==> src/rtl/risc_kgp_pkg.sv <==
// Shared fetch-side constants: widths, reset PC, PC step, NOP, opcode field.
package risc_kgp_pkg;

  localparam int unsigned ADDR_W_DEF   = 32;
  localparam logic [31:0] RESET_PC_DEF = 32'h0000_0000;
  localparam int unsigned PC_INC_DEF   = 1;

  localparam int unsigned INSTR_W = 32;
  localparam logic [INSTR_W-1:0] NOP_INSTR = 32'h0000_0000;

  localparam int unsigned OPCODE_MSB = 31;
  localparam int unsigned OPCODE_LSB = 27;

  function automatic logic [OPCODE_MSB-OPCODE_LSB:0] opcode_of(input logic [INSTR_W-1:0] instr);
    return instr[OPCODE_MSB:OPCODE_LSB];
  endfunction

endpackage

==> src/rtl/fetch_buffer.sv <==
// 2-entry fetch FIFO; entry 0 is always the head, so head outputs come straight from flops.
module fetch_buffer
  import risc_kgp_pkg::*;
#(
  parameter int unsigned DATA_W = INSTR_W,
  parameter int unsigned PC_W   = ADDR_W_DEF
) (
  input  logic              clk,
  input  logic              reset,
  input  logic              flush_i,
  input  logic              push_i,
  input  logic [DATA_W-1:0] push_instr_i,
  input  logic [PC_W-1:0]   push_pc_i,
  input  logic              pop_i,
  output logic [1:0]        count_o,
  output logic              valid_o,
  output logic [DATA_W-1:0] head_instr_o,
  output logic [PC_W-1:0]   head_pc_o
);

  logic [1:0]        count_q, count_d;
  logic [DATA_W-1:0] instr0_q, instr0_d, instr1_q, instr1_d;
  logic [PC_W-1:0]   pc0_q, pc0_d, pc1_q, pc1_d;

  // Pop shifts entry 1 forward first; a push then lands in the first free slot.
  always_comb begin
    count_d  = count_q;
    instr0_d = instr0_q;
    instr1_d = instr1_q;
    pc0_d    = pc0_q;
    pc1_d    = pc1_q;
    if (flush_i) begin
      count_d = '0;
    end else begin
      if (pop_i && (count_q != 2'd0)) begin
        instr0_d = instr1_q;
        pc0_d    = pc1_q;
        count_d  = count_q - 2'd1;
      end
      if (push_i) begin
        if (count_d == 2'd0) begin
          instr0_d = push_instr_i;
          pc0_d    = push_pc_i;
        end else begin
          instr1_d = push_instr_i;
          pc1_d    = push_pc_i;
        end
        count_d = count_d + 2'd1;
      end
    end
  end

  always_ff @(posedge clk) begin
    if (reset) begin
      count_q  <= '0;
      instr0_q <= '0;
      instr1_q <= '0;
      pc0_q    <= '0;
      pc1_q    <= '0;
    end else begin
      count_q  <= count_d;
      instr0_q <= instr0_d;
      instr1_q <= instr1_d;
      pc0_q    <= pc0_d;
      pc1_q    <= pc1_d;
    end
  end

  // Upstream credit logic must never push into a full buffer without a pop.
  always_ff @(posedge clk) begin
    if (!reset && !flush_i) begin
      assert (!(push_i && !pop_i && (count_q == 2'd2)));
    end
  end

  assign count_o      = count_q;
  assign valid_o      = (count_q != 2'd0);
  assign head_instr_o = instr0_q;
  assign head_pc_o    = pc0_q;

endmodule

==> src/rtl/fetch_unit.sv <==
// Instruction fetch: PC, credit-based issue to 1-cycle imem, redirect squash.
// Optional stall_count output enabled by FETCH_STALL_CNT_EN.
module fetch_unit
  import risc_kgp_pkg::*;
#(
  parameter int unsigned        ADDR_W   = ADDR_W_DEF,
  parameter logic [ADDR_W-1:0]  RESET_PC = ADDR_W'(RESET_PC_DEF),
  parameter int unsigned        PC_INC   = PC_INC_DEF
) (
  input  logic               clk,
  input  logic               reset,
  output logic               imem_en,
  output logic [ADDR_W-1:0]  imem_addr,
  input  logic [INSTR_W-1:0] imem_rdata,
  input  logic               redirect_valid,
  input  logic [ADDR_W-1:0]  redirect_target,
  output logic               instr_valid,
  output logic [INSTR_W-1:0] instr,
  output logic [ADDR_W-1:0]  instr_pc,
`ifdef FETCH_STALL_CNT_EN
  output logic [31:0]        stall_count,
`endif
  input  logic               instr_ready
);

  logic [ADDR_W-1:0] pc_q, pc_d;
  logic [ADDR_W-1:0] req_pc_q, req_pc_d;
  logic              inflight_q, inflight_d;
  logic              squash_q, squash_d;
  logic [1:0]        count;
  logic              accept;
  logic              issue;
  logic              push;
  logic [2:0]        occupancy;

  assign accept    = instr_valid & instr_ready;
  // Slots committed after this cycle's pop: buffered plus the response still in flight.
  assign occupancy = {1'b0, count} + {2'b00, inflight_q} - {2'b00, accept};
  assign issue     = !reset && !redirect_valid && (occupancy < 3'd2);
  assign push      = inflight_q && !squash_q;

  assign imem_en   = issue;
  assign imem_addr = pc_q;

  // Next PC, in-flight tracking and squash flag; redirect outranks sequential issue.
  always_comb begin
    pc_d       = pc_q;
    req_pc_d   = req_pc_q;
    inflight_d = 1'b0;
    squash_d   = redirect_valid;
    if (redirect_valid) begin
      pc_d = redirect_target;
    end else if (issue) begin
      pc_d       = pc_q + ADDR_W'(PC_INC);
      req_pc_d   = pc_q;
      inflight_d = 1'b1;
    end
  end

  // Fetch state registers.
  always_ff @(posedge clk) begin
    if (reset) begin
      pc_q       <= RESET_PC;
      req_pc_q   <= '0;
      inflight_q <= 1'b0;
      squash_q   <= 1'b0;
    end else begin
      pc_q       <= pc_d;
      req_pc_q   <= req_pc_d;
      inflight_q <= inflight_d;
      squash_q   <= squash_d;
    end
  end

  fetch_buffer #(
    .DATA_W (INSTR_W),
    .PC_W   (ADDR_W)
  ) u_buffer (
    .clk          (clk),
    .reset        (reset),
    .flush_i      (redirect_valid),
    .push_i       (push),
    .push_instr_i (imem_rdata),
    .push_pc_i    (req_pc_q),
    .pop_i        (accept),
    .count_o      (count),
    .valid_o      (instr_valid),
    .head_instr_o (instr),
    .head_pc_o    (instr_pc)
  );

`ifdef FETCH_STALL_CNT_EN
  logic [31:0] stall_q, stall_d;

  // Saturating count of cycles where decode holds off a valid instruction.
  always_comb begin
    stall_d = stall_q;
    if (instr_valid && !instr_ready && (stall_q != '1)) begin
      stall_d = stall_q + 32'd1;
    end
  end

  always_ff @(posedge clk) begin
    if (reset) begin
      stall_q <= '0;
    end else begin
      stall_q <= stall_d;
    end
  end

  assign stall_count = stall_q;
`endif

endmodule

==> config.mk <==
export PLATFORM = asap7
export DESIGN_NAME = fetch_unit
export DESIGN_NICKNAME = d
export VERILOG_FILES = /design/src/rtl/risc_kgp_pkg.sv /design/src/rtl/fetch_buffer.sv /design/src/rtl/fetch_unit.sv
export SDC_FILE = /design/constraint.sdc
export NUM_CORES = 1
export LEC_CHECK = 0
export BUFFER_PORTS_ARGS = -buffer_cell BUFx2_ASAP7_75t_R
export CAP_MARGIN = 25
export CORE_ASPECT_RATIO = 0.9
export CORE_MARGIN = 1
export CORE_UTILIZATION = 52
export CORNER = BC
export CTS_CLUSTER_SIZE = 28
export DETAILED_ROUTE_END_ITERATION = 7
export PLACE_DENSITY_LB_ADDON = 0.05
export SKIP_LAST_GASP = 1
export SYNTH_ARGS = -nofsm -noshare
export SYNTH_HDL_FRONTEND = slang
export SYNTH_SLANG_ARGS = --single-unit
==> constraint.sdc <==
# times in ps, capacitances in fF
create_clock -name clk -period 191 [get_ports clk]
set_input_delay 19.1 -clock clk [delete_from_list [all_inputs] [get_ports clk]]
set_output_delay 19.1 -clock clk [all_outputs]
set_load 2 [all_outputs]
# Word level (Yosys, flattened, before mapping)
# Cells that the tools add are included.
dict set report op_classes {
  n_lt_le_gt_ge 1
  n_bitwise 3
  mux 12
  n_reduce_logical 13
  add_sub_neg 5
}
# operator n
set ops {}
lappend ops {{2-to-1 mux 32 bit} 8}
lappend ops {{adder 32 x 1 -> 32 bit (second input constant)} 1}
lappend ops {{2-to-1 mux 2 bit} 3}
lappend ops {{logical AND 1 bit} 4}
lappend ops {{nonzero test 2 bit} 2}
lappend ops {{adder 2 x 1 -> 3 bit} 1}
lappend ops {{logical NOT 1 bit} 3}
lappend ops {{less-than comparator 3 x 2 -> 1 bit (second input constant)} 1}
lappend ops {{AND reduction 3 bit} 1}
lappend ops {{subtractor 3 x 1 -> 3 bit} 1}
lappend ops {{adder 2 x 1 -> 2 bit (second input constant)} 1}
lappend ops {{logical NOT 2 bit} 1}
lappend ops {{NOT 1 bit} 2}
lappend ops {{AND reduction 2 bit} 1}
lappend ops {{OR reduction 2 bit} 1}
lappend ops {{subtractor 2 x 1 -> 2 bit (second input constant)} 1}
lappend ops {{bitwise AND 1 bit} 1}
lappend ops {{2-to-1 mux 1 bit} 1}
dict set report word_totals {
  wordCells 43
  output_inout_bits 98
  ff_bits 196
}

# Depth between registers and ports, before layout
# Gate-level depths: netlist (run 1).
dict set report logic_depth {
  ltp_word 8
  mapped_depth 8
  ltp_nobuf 6
}

# Modules after synthesis
# A second synthesis (run 1) with hierarchy kept.
dict set report unflattened {
  cells_unflattened 1107
  hier_area_um2 137.985
}
# module cells_per_inst area_each_um2 n_inst
set by_module_without_submodules {}
lappend by_module_without_submodules {fetch_buffer 671 85.978 1}
lappend by_module_without_submodules {fetch_unit 436 52.007 1}

# Worst setup path before layout (run 1)
# Ideal clock, no wire load.
dict set report synth_path {
  path_type {register to register}
  from {register pc_q[1], in the netlist imem_addr[1]}
  to {register pc_q[20], in the netlist imem_addr[20]}
  arrival_time_ps 201.9
  period_less_slack_ps 217.2
  required_time_ps 175.7
  stages_incl_launch_ff 6
  path_slack_ps -26.2
  n_path_buf 0
  setup_ps 15.3
  cell_sequence {DFFHQNx1 OR5x1 OR5x2 OR4x1 OAI21x1 AO32x2}
}
dict set report synth_via {
  elab_chain_cells 3
}
# element line_no
set synth_rtl {}
lappend synth_rtl {{from (decl)} fetch_unit.sv:26} ;# logic [ADDR_W-1:0] pc_q, pc_d;
lappend synth_rtl {{from (signal assigned)} fetch_unit.sv:68} ;# pc_q <= pc_d;
lappend synth_rtl {{adder 32 x 1 -> 32 bit} fetch_unit.sv:54} ;# pc_d = pc_q + ADDR_W'(PC_INC);
lappend synth_rtl {{2-to-1 mux 32 bit} fetch_unit.sv:53} ;# end else if (issue) begin
lappend synth_rtl {{2-to-1 mux 32 bit} fetch_unit.sv:51} ;# if (redirect_valid) begin
# Every way passes these cells. The select of a mux whose other input is x is not followed.
# A chain may end at the register's enable or synchronous reset.

# Worst setup path in the final report (run 1)
dict set report layout_path {
  from {register u_buffer.count_q[1], in the netlist u_buffer.count_o[1]}
  to {output imem_en}
}
dict set report layout_via {
  elab_chain_cells 5
}
# element line_no
set layout_rtl {}
lappend layout_rtl {{from (decl)} fetch_buffer.sv:21} ;# logic [1:0] count_q, count_d;
lappend layout_rtl {{from (signal assigned)} fetch_buffer.sv:61} ;# count_q <= count_d;
lappend layout_rtl {{branches (longest 2 deep; another with adder 2 x 1 -> 3 bit)} n/a}
lappend layout_rtl {{subtractor 3 x 1 -> 3 bit (*)} fetch_unit.sv:38} ;# assign occupancy = {1'b0, count} + {2'b00, inflight_q} - {2'b00, accept};
lappend layout_rtl {{less-than comparator 3 x 2 -> 1 bit (*)} fetch_unit.sv:39} ;# assign issue = !reset && !redirect_valid && (occupancy < 3'd2);
lappend layout_rtl {{logical AND 1 bit (*)} fetch_unit.sv:39}
lappend layout_rtl {{to (decl)} fetch_unit.sv:12} ;# output logic imem_en,
# Mark *: on every way between the ends.

==> impl_metrics.json, run 1 <==
{
  "fin_skew_ps": 5.81,
  "nets": 1445,
  "grt_pass1_wl_mm": 5.07,
  "synthAdderAreaFrac_pct": 0,
  "dp_slack_ps": -17.1,
  "critical_path.startpoint": "u_buffer.count_o[1]$_SDFF_PP0_",
  "cp-end-kind": "output port",
  "die_area_um2": 332,
  "routedWlPerCell_um": 2.22,
  "ys_seq_area_share_pct": 41.8,
  "drc": 0,
  "finalMaxSlewViolations": 0,
  "syn_inst": 973,
  "fin_crit_ps": 227,
  "grt_setup_unrepaired": "yes",
  "dpl_cell_area_um2": 156,
  "antenna_cells": 0,
  "syn_nets": 1041,
  "port_buffers": 165,
  "drt_iter0_drc": 284,
  "grt_overflow": 0,
  "design_area_um2": 181,
  "synth.distinct_cells": 37,
  "tritoncts": "done",
  "worstSkewPairLatency_ps": 65,
  "violations": "setup timing",
  "worst_pin_slew_ps": 138,
  "grt_max_degree": 42,
  "synth_comb_area_leader": "compound AO/OA/AOI/OAI gates",
  "setup_violations": 119,
  "yosys_warnings": 1,
  "mappedNetlistArea_um2": 137,
  "cts_root_buffer": "BUFx4",
  "finalWorstSetupSlack_ps": -36.5,
  "p_per_area_mw_per_mm2": 19300,
  "grt_pass1_vias": 10100,
  "synth_seq_cells": 196,
  "io_pins": 166,
  "fmax_ghz": 4.40,
  "cp_max_fo": 3,
  "place_inst": 1261,
  "place.gp.congestion": 0.573,
  "drtAntennaViolNets": 0,
  "required_ps": 172,
  "drv_cap": 0,
  "synthFlopType": "DFFHQNx1",
  "synthTopCellsByArea": "DFFHQNx1 42%, OA211x2 12%, AOI211x1 8.5%",
  "fin_crit_sh_pct": 119,
  "path_class": "reg2out",
  "drive_gt1_share_pct": 54.7,
  "yosys.area_share.simple_pct": 14.7,
  "area_growth_pct": 32.6,
  "first_pass_iters": 4,
  "hold_viol_final": 0,
  "core_area_um2": 257,
  "ir_drop_mv": 7.41,
  "layout.cells.non_filler": 1501,
  "synth_compound_area_share_pct": 33.7,
  "cts_buffer_depth": 2,
  "start_kind": "register",
  "num_vias": 10900,
  "maxSlewHeadroom_pct": 56.8,
  "cts.sinks": 196,
  "hpwl_mm": 2.17,
  "total_leakage_power_nw": 121,
  "worst_ep_arrival_time_ps": 208,
  "grt_usage_pct": 11.8,
  "cts_buffers": 17,
  "synth_top_cell_by_area": "DFFHQNx1",
  "path_clk_slew_ps": 16,
  "cts_max_level": 4,
  "reg2reg_from": "u_buffer.count_o[0]$_SDFF_PP0_",
  "die_w_um": 19.1,
  "r2r_slack_ps": -26,
  "syn_area_per_cell_um2": 0.140,
  "outcome": "finished with violations",
  "drt_wl_total_mm": 3.33,
  "vias_per_cell": 7.28,
  "hold_class": "in2reg",
  "start_util_pct": 53.1,
  "num_rows": 56,
  "die_h_um": 17.4,
  "synth_xor_xnor_area_share_pct": 0.822,
  "hp-start": "redirect_target[28]",
  "yosysTopAreaCellShare_pct": 41.8,
  "async_flop_share_pct": 0
}
[kinds of logic (layout without fill, tap and decap cells)]
group,Yosys count,after routing
AOI/OAI and AO/OA,330,330
xor gates and xnor gates,7,7
buffers and inverters,219,635
DFF,196,196
and+or+nand+nor,221,221
[state kept, by name, summed over array words and instances (netlist names)]
name                   flops
imem_addr                 32
req_pc_q                  32
u_buffer.head_instr_o     32
u_buffer.head_pc_o        32
u_buffer.instr1_q         32
u_buffer.pc1_q            32
u_buffer.count_o           2
inflight_q                 1
squash_q                   1
[final timing paths]
path,endpoint,cells past startpoint
setup / recovery,imem_en,7
setup reg to reg,u_buffer.head_instr_o[29]$_SDFFE_PP0N_,8
hold / removal,imem_addr[28]$_SDFFE_PP0P_,5
hold reg to reg,u_buffer.head_instr_o[7]$_SDFFE_PP0N_,1
[metal layers]
layer	vias up	GRT usage, %	wire length [um]	share of wire, %
M6	0	0	0	0
M5	0	2.17	84	2.5
M2	5844	30.4	1400	42
M4	106	3.20	349	10
M1	4260	-	-	-
M3	710	22.2	1500	45
M7	-	0	0	0
[cell usage after synthesis (7+ instances only)]
cell type,count
DFFHQNx1,196
OA211x2,142
INVx1,135
NAND2x1,128
BUFx2,71
AOI211x1,66
OA221x2,32
OR3x1,23
OA21x2,22
AO21x1,21
OR4x1,15
NOR2x1,13
BUFx3,12
OR2x2,11
AOI21x1,10
AO22x1,9
AND2x2,8
AO32x1,8
OR5x1,8
AND3x1,7
OAI21x1,7
XNOR2x2,7
[report_power, final]
group          internal [mW]  leakage, nW  switching (mW)
clock network          0.587         4.76           0.684
registers               1.62         32.1          0.0544
logic                  0.289         83.7           0.262
[what timing repair did]
item | CTS | global route
resized for setup | 43 | 45
gates cloned | 10 | 6
pin swaps | 15 | 35
hold buffers | 175 | 9
endpoints found under the hold margin | 112 | 9
setup endpoints to repair | 87 | 124
setup buffers | 12 | 10
[cells in the final DEF, fill, tap and decap left out, types with 8 or more instances in the layout]
| cell type | count |
|---|---|
| OR2x2 | 10 |
| DFFHQNx1 | 194 |
| BUFx3 | 72 |
| AND2x2 | 8 |
| OA211x2 | 142 |
| NAND2x2 | 9 |
| NOR2x1 | 11 |
| AOI21x1 | 10 |
| INVx1 | 131 |
| OR4x1 | 14 |
| NAND2x1 | 120 |
| AO32x1 | 8 |
| OA21x2 | 22 |
| AO21x1 | 19 |
| BUFx2 | 339 |
| OA221x2 | 32 |
| AOI211x1 | 66 |
| BUFx12f | 11 |
| OR3x1 | 21 |
| OR5x1 | 8 |
| BUFx10 | 16 |
| BUFx6f | 42 |
[final cells by class]
class	count	area [um2]
clock buffers	19	3.60
repair buffers	468	40.5
well taps	112	3.27
clock inverters	12	2.36
multi-input cells	558	68.2
inverters	136	6.07
fillers	1317	76.1
flip-flops and latches	196	57.2
[stage by stage]
step / hold WS [ps] / util [%] / power (mW) / setup TNS, ps
final: 2.25 / 70.4 / 3.50 / -1627
after global routing: -0.0817 / 70.4 / 3.58 / -2090
after CTS: 0.642 / 69.4 / 3.49 / -864
after detailed placement: 35.6 / 60.7 / 2.18 / -347
after global placement: 35.5 / 60.7 / 2.18 / -266
after floorplan: 21.7 / - / 2.03 / -808
[worst max-delay path, stage by stage, from the launching register on]
cell and delay (ps):
DFFHQNx2 45, BUFx6f 15, AO21x2 18, AO21x2 20, NAND2x2 12, INVx5 7, BUFx12f 13, BUFx6f 12
Note: power is estimated with default switching activity, not from simulation.
==> run 2, diff against run 1 <==
--- a/config.mk
+++ b/config.mk
@@ -13,7 +13,10 @@
 export CORNER = BC
 export CTS_CLUSTER_SIZE = 28
 export DETAILED_ROUTE_END_ITERATION = 7
+export GPL_TIMING_DRIVEN = 1
 export PLACE_DENSITY_LB_ADDON = 0.05
+export RECOVER_POWER = 50
+export REMOVE_ABC_BUFFERS = 1
 export SKIP_LAST_GASP = 1
 export SYNTH_ARGS = -nofsm -noshare
 export SYNTH_HDL_FRONTEND = slang
==> impl_metrics.json, run 2 (synthesis results as in run 1) <==
{
  "ir_drop_mv": 6.85,
  "grt_setup_unrepaired": "yes",
  "vias_per_cell": 7.32,
  "place.gp.congestion": 0.546,
  "maxSlewHeadroom_pct": 73.9,
  "tritoncts": "done",
  "required_ps": 240,
  "wl_m3_mm": 1.68,
  "core_area_um2": 257,
  "setup_violations": 115,
  "dpl_cell_area_um2": 156,
  "fmax_ghz": 4.56,
  "cts.sinks": 196,
  "drtAntennaViolNets": 0,
  "grt_max_degree": 53,
  "path_class": "reg2reg",
  "m4WireLength_um": 343,
  "num_vias": 11100,
  "drv_cap": 0,
  "fin_crit_ps": 219,
  "cts_max_level": 4,
  "cts_buffer_depth": 2,
  "critical_path.startpoint": "u_buffer.count_o[1]$_SDFF_PP0_",
  "grt_pass1_wl_mm": 5.16,
  "timing.hold.ws_ps": 2.45,
  "wirelength_m2_mm": 1.34,
  "outcome": "finished with violations",
  "die_h_um": 17.4,
  "total_leakage_power_nw": 127,
  "grt_overflow": 0,
  "area_growth_pct": 36.0,
  "finalMaxSlewViolations": 0,
  "total_power_mw": 3.51,
  "reg2reg_from": "u_buffer.count_o[1]$_SDFF_PP0_",
  "die_w_um": 19.1,
  "p_per_area_mw_per_mm2": 18900,
  "num_rows": 56,
  "port_buffers": 165,
  "grt_pass1_vias": 10200,
  "violations": "setup timing",
  "io_pins": 166,
  "fin_crit_sh_pct": 115,
  "drt_wl_total_mm": 3.44,
  "design_area_um2": 186,
  "cts_buffers": 17,
  "worstSkewPairLatency_ps": 65,
  "cts_root_buffer": "BUFx4",
  "final_common_cell": "BUFx2",
  "cp-end-kind": "register",
  "die_area_um2": 332,
  "worst_pin_slew_ps": 83.4,
  "start_kind": "register",
  "hold_class": "in2reg",
  "nets": 1464,
  "start_util_pct": 53.1,
  "final_cell_mix": "341 x BUFx2, 196 x DFFHQNx1, 142 x OA211x2, 134 x INVx1, 100 x NAND2x1",
  "drive_gt1_share_pct": 56.4,
  "fin_skew_ps": 4.72,
  "drc": 0,
  "grt_usage_pct": 12.1,
  "hold_viol_final": 0,
  "drt_iter0_drc": 215,
  "top_layer_used": "M5",
  "antenna_cells": 0,
  "hpwl_mm": 2.17,
  "finalWorstSetupSlack_ps": -28.1,
  "fillers": 1291,
  "hp-start": "redirect_target[10]",
  "path_clk_slew_ps": 15,
  "cp_max_fo": 5,
  "worst_ep_arrival_time_ps": 269,
  "first_pass_iters": 4,
  "routedWlPerCell_um": 2.26
}
## run 2: cell types whose count changed in the layout (fill, tap and decap cells not counted), sizes merged
cell     delta
BUF        +18
INV         -1
OA21        +1
CKINVDC     +2
## run 2: metal layers
metal	global-route usage (%)	vias up
M2	28.8	6015
M5	2.32	0
M6	0	0
M4	2.99	99
M3	24.7	715
M7	0	-
M1	-	4301
## run 2: critical path, stage by stage, from the launching register on
cell      delay [ps]
DFFHQNx1          45
OA21x2            21
BUFx6f            13
AND3x4            21
BUFx6f            13
BUFx6f            13
BUFx12f           14
BUFx6f            16
NAND2x1            6
OA211x2           27
AOI211x1          10
## run 2: cell type report
cell class / instances / area [um2] / area share [%]
Tap cell: 112 / 3.27 / 1.76
Clock buffer: 19 / 3.51 / 1.89
Sequential cell: 196 / 57.2 / 30.8
Timing Repair Buffer: 486 / 43.5 / 23.4
Multi-Input combinational cell: 559 / 69.6 / 37.5
Inverter: 136 / 5.98 / 3.22
Clock inverter: 13 / 2.74 / 1.48
## run 2: final timing paths
kind / to / slack, ps / depth (start not counted)
worst min-delay path: imem_addr[10]$_SDFFE_PP0P_ / 2 / 6
worst max register to register: u_buffer.head_instr_o[12]$_SDFFE_PP0N_ / -28 / 10
worst min register to register: u_buffer.head_pc_o[2]$_SDFFE_PP0N_ / 40 / 1
worst max-delay path: u_buffer.head_instr_o[12]$_SDFFE_PP0N_ / -28 / 10
## run 2: repair_timing
action	in CTS	in global routing
resized for setup	50	77
endpoints found under the hold margin	104	3
hold buffers	170	3
setup buffers	13	14
gates cloned	11	10
pin swaps	23	53
endpoints found under the setup margin	55	136
## run 2: through the flow
step,setup WS [ps],cells,TNS [ps],util [%]
final,-28.1,1521,-1672,72.2
after global routing,-32.1,1521,-2230,72.2
after CTS,-28.5,1495,-1356,69.9
after detailed placement,-16.4,1269,-218,60.8
after global placement,-16.0,1269,-198,60.8
after floorplan,-229,890,-25634,-
## run 2: power breakdown
group	total (mW)	switching (mW)	internal, mW	leakage [nW]
logic	0.573	0.271	0.303	90.7
registers	1.68	0.0521	1.62	32.1
clock network	1.26	0.689	0.575	4.66
==> run 3, diff against run 2 <==
--- a/config.mk
+++ b/config.mk
@@ -5,7 +5,7 @@
 export SDC_FILE = /design/constraint.sdc
 export NUM_CORES = 1
 export LEC_CHECK = 0
-export BUFFER_PORTS_ARGS = -buffer_cell BUFx2_ASAP7_75t_R
+export BUFFER_PORTS_ARGS = -buffer_cell BUFx4_ASAP7_75t_R
 export CAP_MARGIN = 25
 export CORE_ASPECT_RATIO = 0.9
 export CORE_MARGIN = 1
==> impl_metrics.json, run 3 (synthesis results as in run 1) <==
{
  "hold_viol_final": 0,
  "fmax_ghz": 4.51,
  "cp_top_family": "compound AO/OA/AOI/OAI gates",
  "finalMaxSlewViolations": 0,
  "required_ps": 242,
  "grt_pass1_wl_mm": 5.05,
  "m4WireLength_um": 305,
  "grt_overflow": 0,
  "cp-end-kind": "register",
  "place.gp.congestion": 0.556,
  "cts_buffer_depth": 2,
  "layout.cells.non_filler": 1456,
  "total_power_mw": 3.49,
  "num_rows": 56,
  "cts_max_level": 4,
  "fin_crit_ps": 221,
  "hpwl_mm": 2.14,
  "start_kind": "register",
  "drv_cap": 0,
  "start_util_pct": 53.1,
  "reg2reg_from": "u_buffer.count_o[1]$_SDFF_PP0_",
  "worstSkewPairLatency_ps": 66,
  "hold_class": "in2reg",
  "core_area_um2": 257,
  "slowest_stage": "DFFHQNx1",
  "port_buffers": 165,
  "crit_chain": "OA21x2 > BUFx3 > AND3x4 > OA21x2 > BUFx12f > OA211x2 > AOI211x1",
  "grt_usage_pct": 11.7,
  "worstPathBufferInverterCount": 2,
  "crit_top_cell": "OA21x2",
  "drc": 0,
  "num_vias": 10700,
  "slowest_delay_ps": 44,
  "final_common_cell": "DFFHQNx1",
  "die_w_um": 19.1,
  "grt_pass1_vias": 9950,
  "critical_path.startpoint": "u_buffer.count_o[1]$_SDFF_PP0_",
  "drtAntennaViolNets": 0,
  "worst_ep_arrival_time_ps": 272,
  "first_pass_iters": 4,
  "outcome": "finished with violations",
  "worst_pin_slew_ps": 76.0,
  "vias_per_cell": 7.32,
  "area_growth_pct": 31.7,
  "io_pins": 166,
  "place_inst": 1263,
  "path_clk_slew_ps": 16,
  "drt_iter0_drc": 250,
  "drt_wl_total_mm": 3.21,
  "wl_m3_mm": 1.56,
  "path_class": "reg2reg",
  "nets": 1400,
  "fin_crit_sh_pct": 116,
  "timing.hold.ws_ps": 1.82,
  "finalWorstSetupSlack_ps": -30.5,
  "antenna_cells": 0,
  "drive_gt1_share_pct": 52.2,
  "die_h_um": 17.4,
  "wirelength_m2_mm": 1.27,
  "setup_violations": 85,
  "grt_setup_unrepaired": "yes",
  "grt_max_degree": 66,
  "violations": "setup timing",
  "ir_drop_mv": 7.45,
  "maxSlewHeadroom_pct": 76.2,
  "final_cell_mix": "196 x DFFHQNx1, 166 x BUFx4, 142 x OA211x2, 136 x BUFx2, 133 x INVx1",
  "routedWlPerCell_um": 2.21,
  "cts_root_buffer": "BUFx4",
  "total_leakage_power_nw": 119,
  "final_util_pct": 69.9,
  "tritoncts": "done",
  "cts_buffers": 17,
  "hp-start": "imem_rdata[8]",
  "p_per_area_mw_per_mm2": 19400,
  "cts.sinks": 196,
  "die_area_um2": 332,
  "cp_max_fo": 28,
  "fin_skew_ps": 7.05
}
==> run 3: changes by cell type in the layout (fill, tap and decap cells not counted), sizes merged <==
cell	delta
INV	+3
BUF	-63
OA21	-1
CKINVDC	-4
==> run 3: worst paths after layout <==
check                                                 to  slack [ps]  cells past startpoint
setup / recovery  u_buffer.head_instr_o[16]$_SDFFE_PP0N_         -30                      7
hold reg to reg   u_buffer.head_instr_o[10]$_SDFFE_PP0N_          40                      1
hold / removal     u_buffer.head_instr_o[8]$_SDFFE_PP0N_           2                      5
setup reg to reg  u_buffer.head_instr_o[16]$_SDFFE_PP0N_         -30                      7
==> run 3: power by group <==
group | switching (mW) | total (mW) | internal, mW | leakage (nW)
clock | 0.657 | 1.23 | 0.577 | 4.55
sequential | 0.0511 | 1.68 | 1.62 | 32.1
combinational | 0.257 | 0.578 | 0.321 | 82.3
==> run 3: layout make-up <==
type	count	area, um2
Timing Repair Buffer	423	40.3
Inverter	136	6.02
Clock buffer	19	3.60
Tap cell	112	3.27
Clock inverter	12	1.78
Sequential cell	196	57.2
Fill cell	1297	77.3
Multi-Input combinational cell	558	67.8
==> run 3: through the flow <==
stage	setup TNS, ps	cell area [um2]	setup WS (ps)
floorplan	-25634	130	-229
global placement	-340	160	-24.2
detailed placement	-418	160	-26.0
CTS	-1212	178	-26.1
global route	-1856	180	-31.4
finish	-1515	180	-30.5
==> run 3: repair_timing <==
item / 4_1_cts / 5_1_grt
gates cloned: 5 / 1
endpoints found under the hold margin: 102 / 4
endpoints found under the setup margin: 85 / 110
pin swaps: 22 / 19
setup buffers: 16 / 7
hold buffers: 130 / 4
gates resized for setup: 35 / 15
==> run 3: metal layers <==
layer  global-route usage (%)  vias up  share of wire [%]
M1                          -     4170                  -
M2                       28.2     5724                 40
M3                       23.6      665                 49
M4                       2.90      104                9.5
M5                       2.34        0                2.4
M6                          0        0                  0
M7                          0        -                  0
==> run 3: worst register-to-register path, stage delays in order, from the launching register on <==
cell and delay (ps):
DFFHQNx1 44, OA21x2 19, BUFx3 17, AND3x4 24, OA21x2 30, BUFx12f 22
OA211x2 44, AOI211x1 10
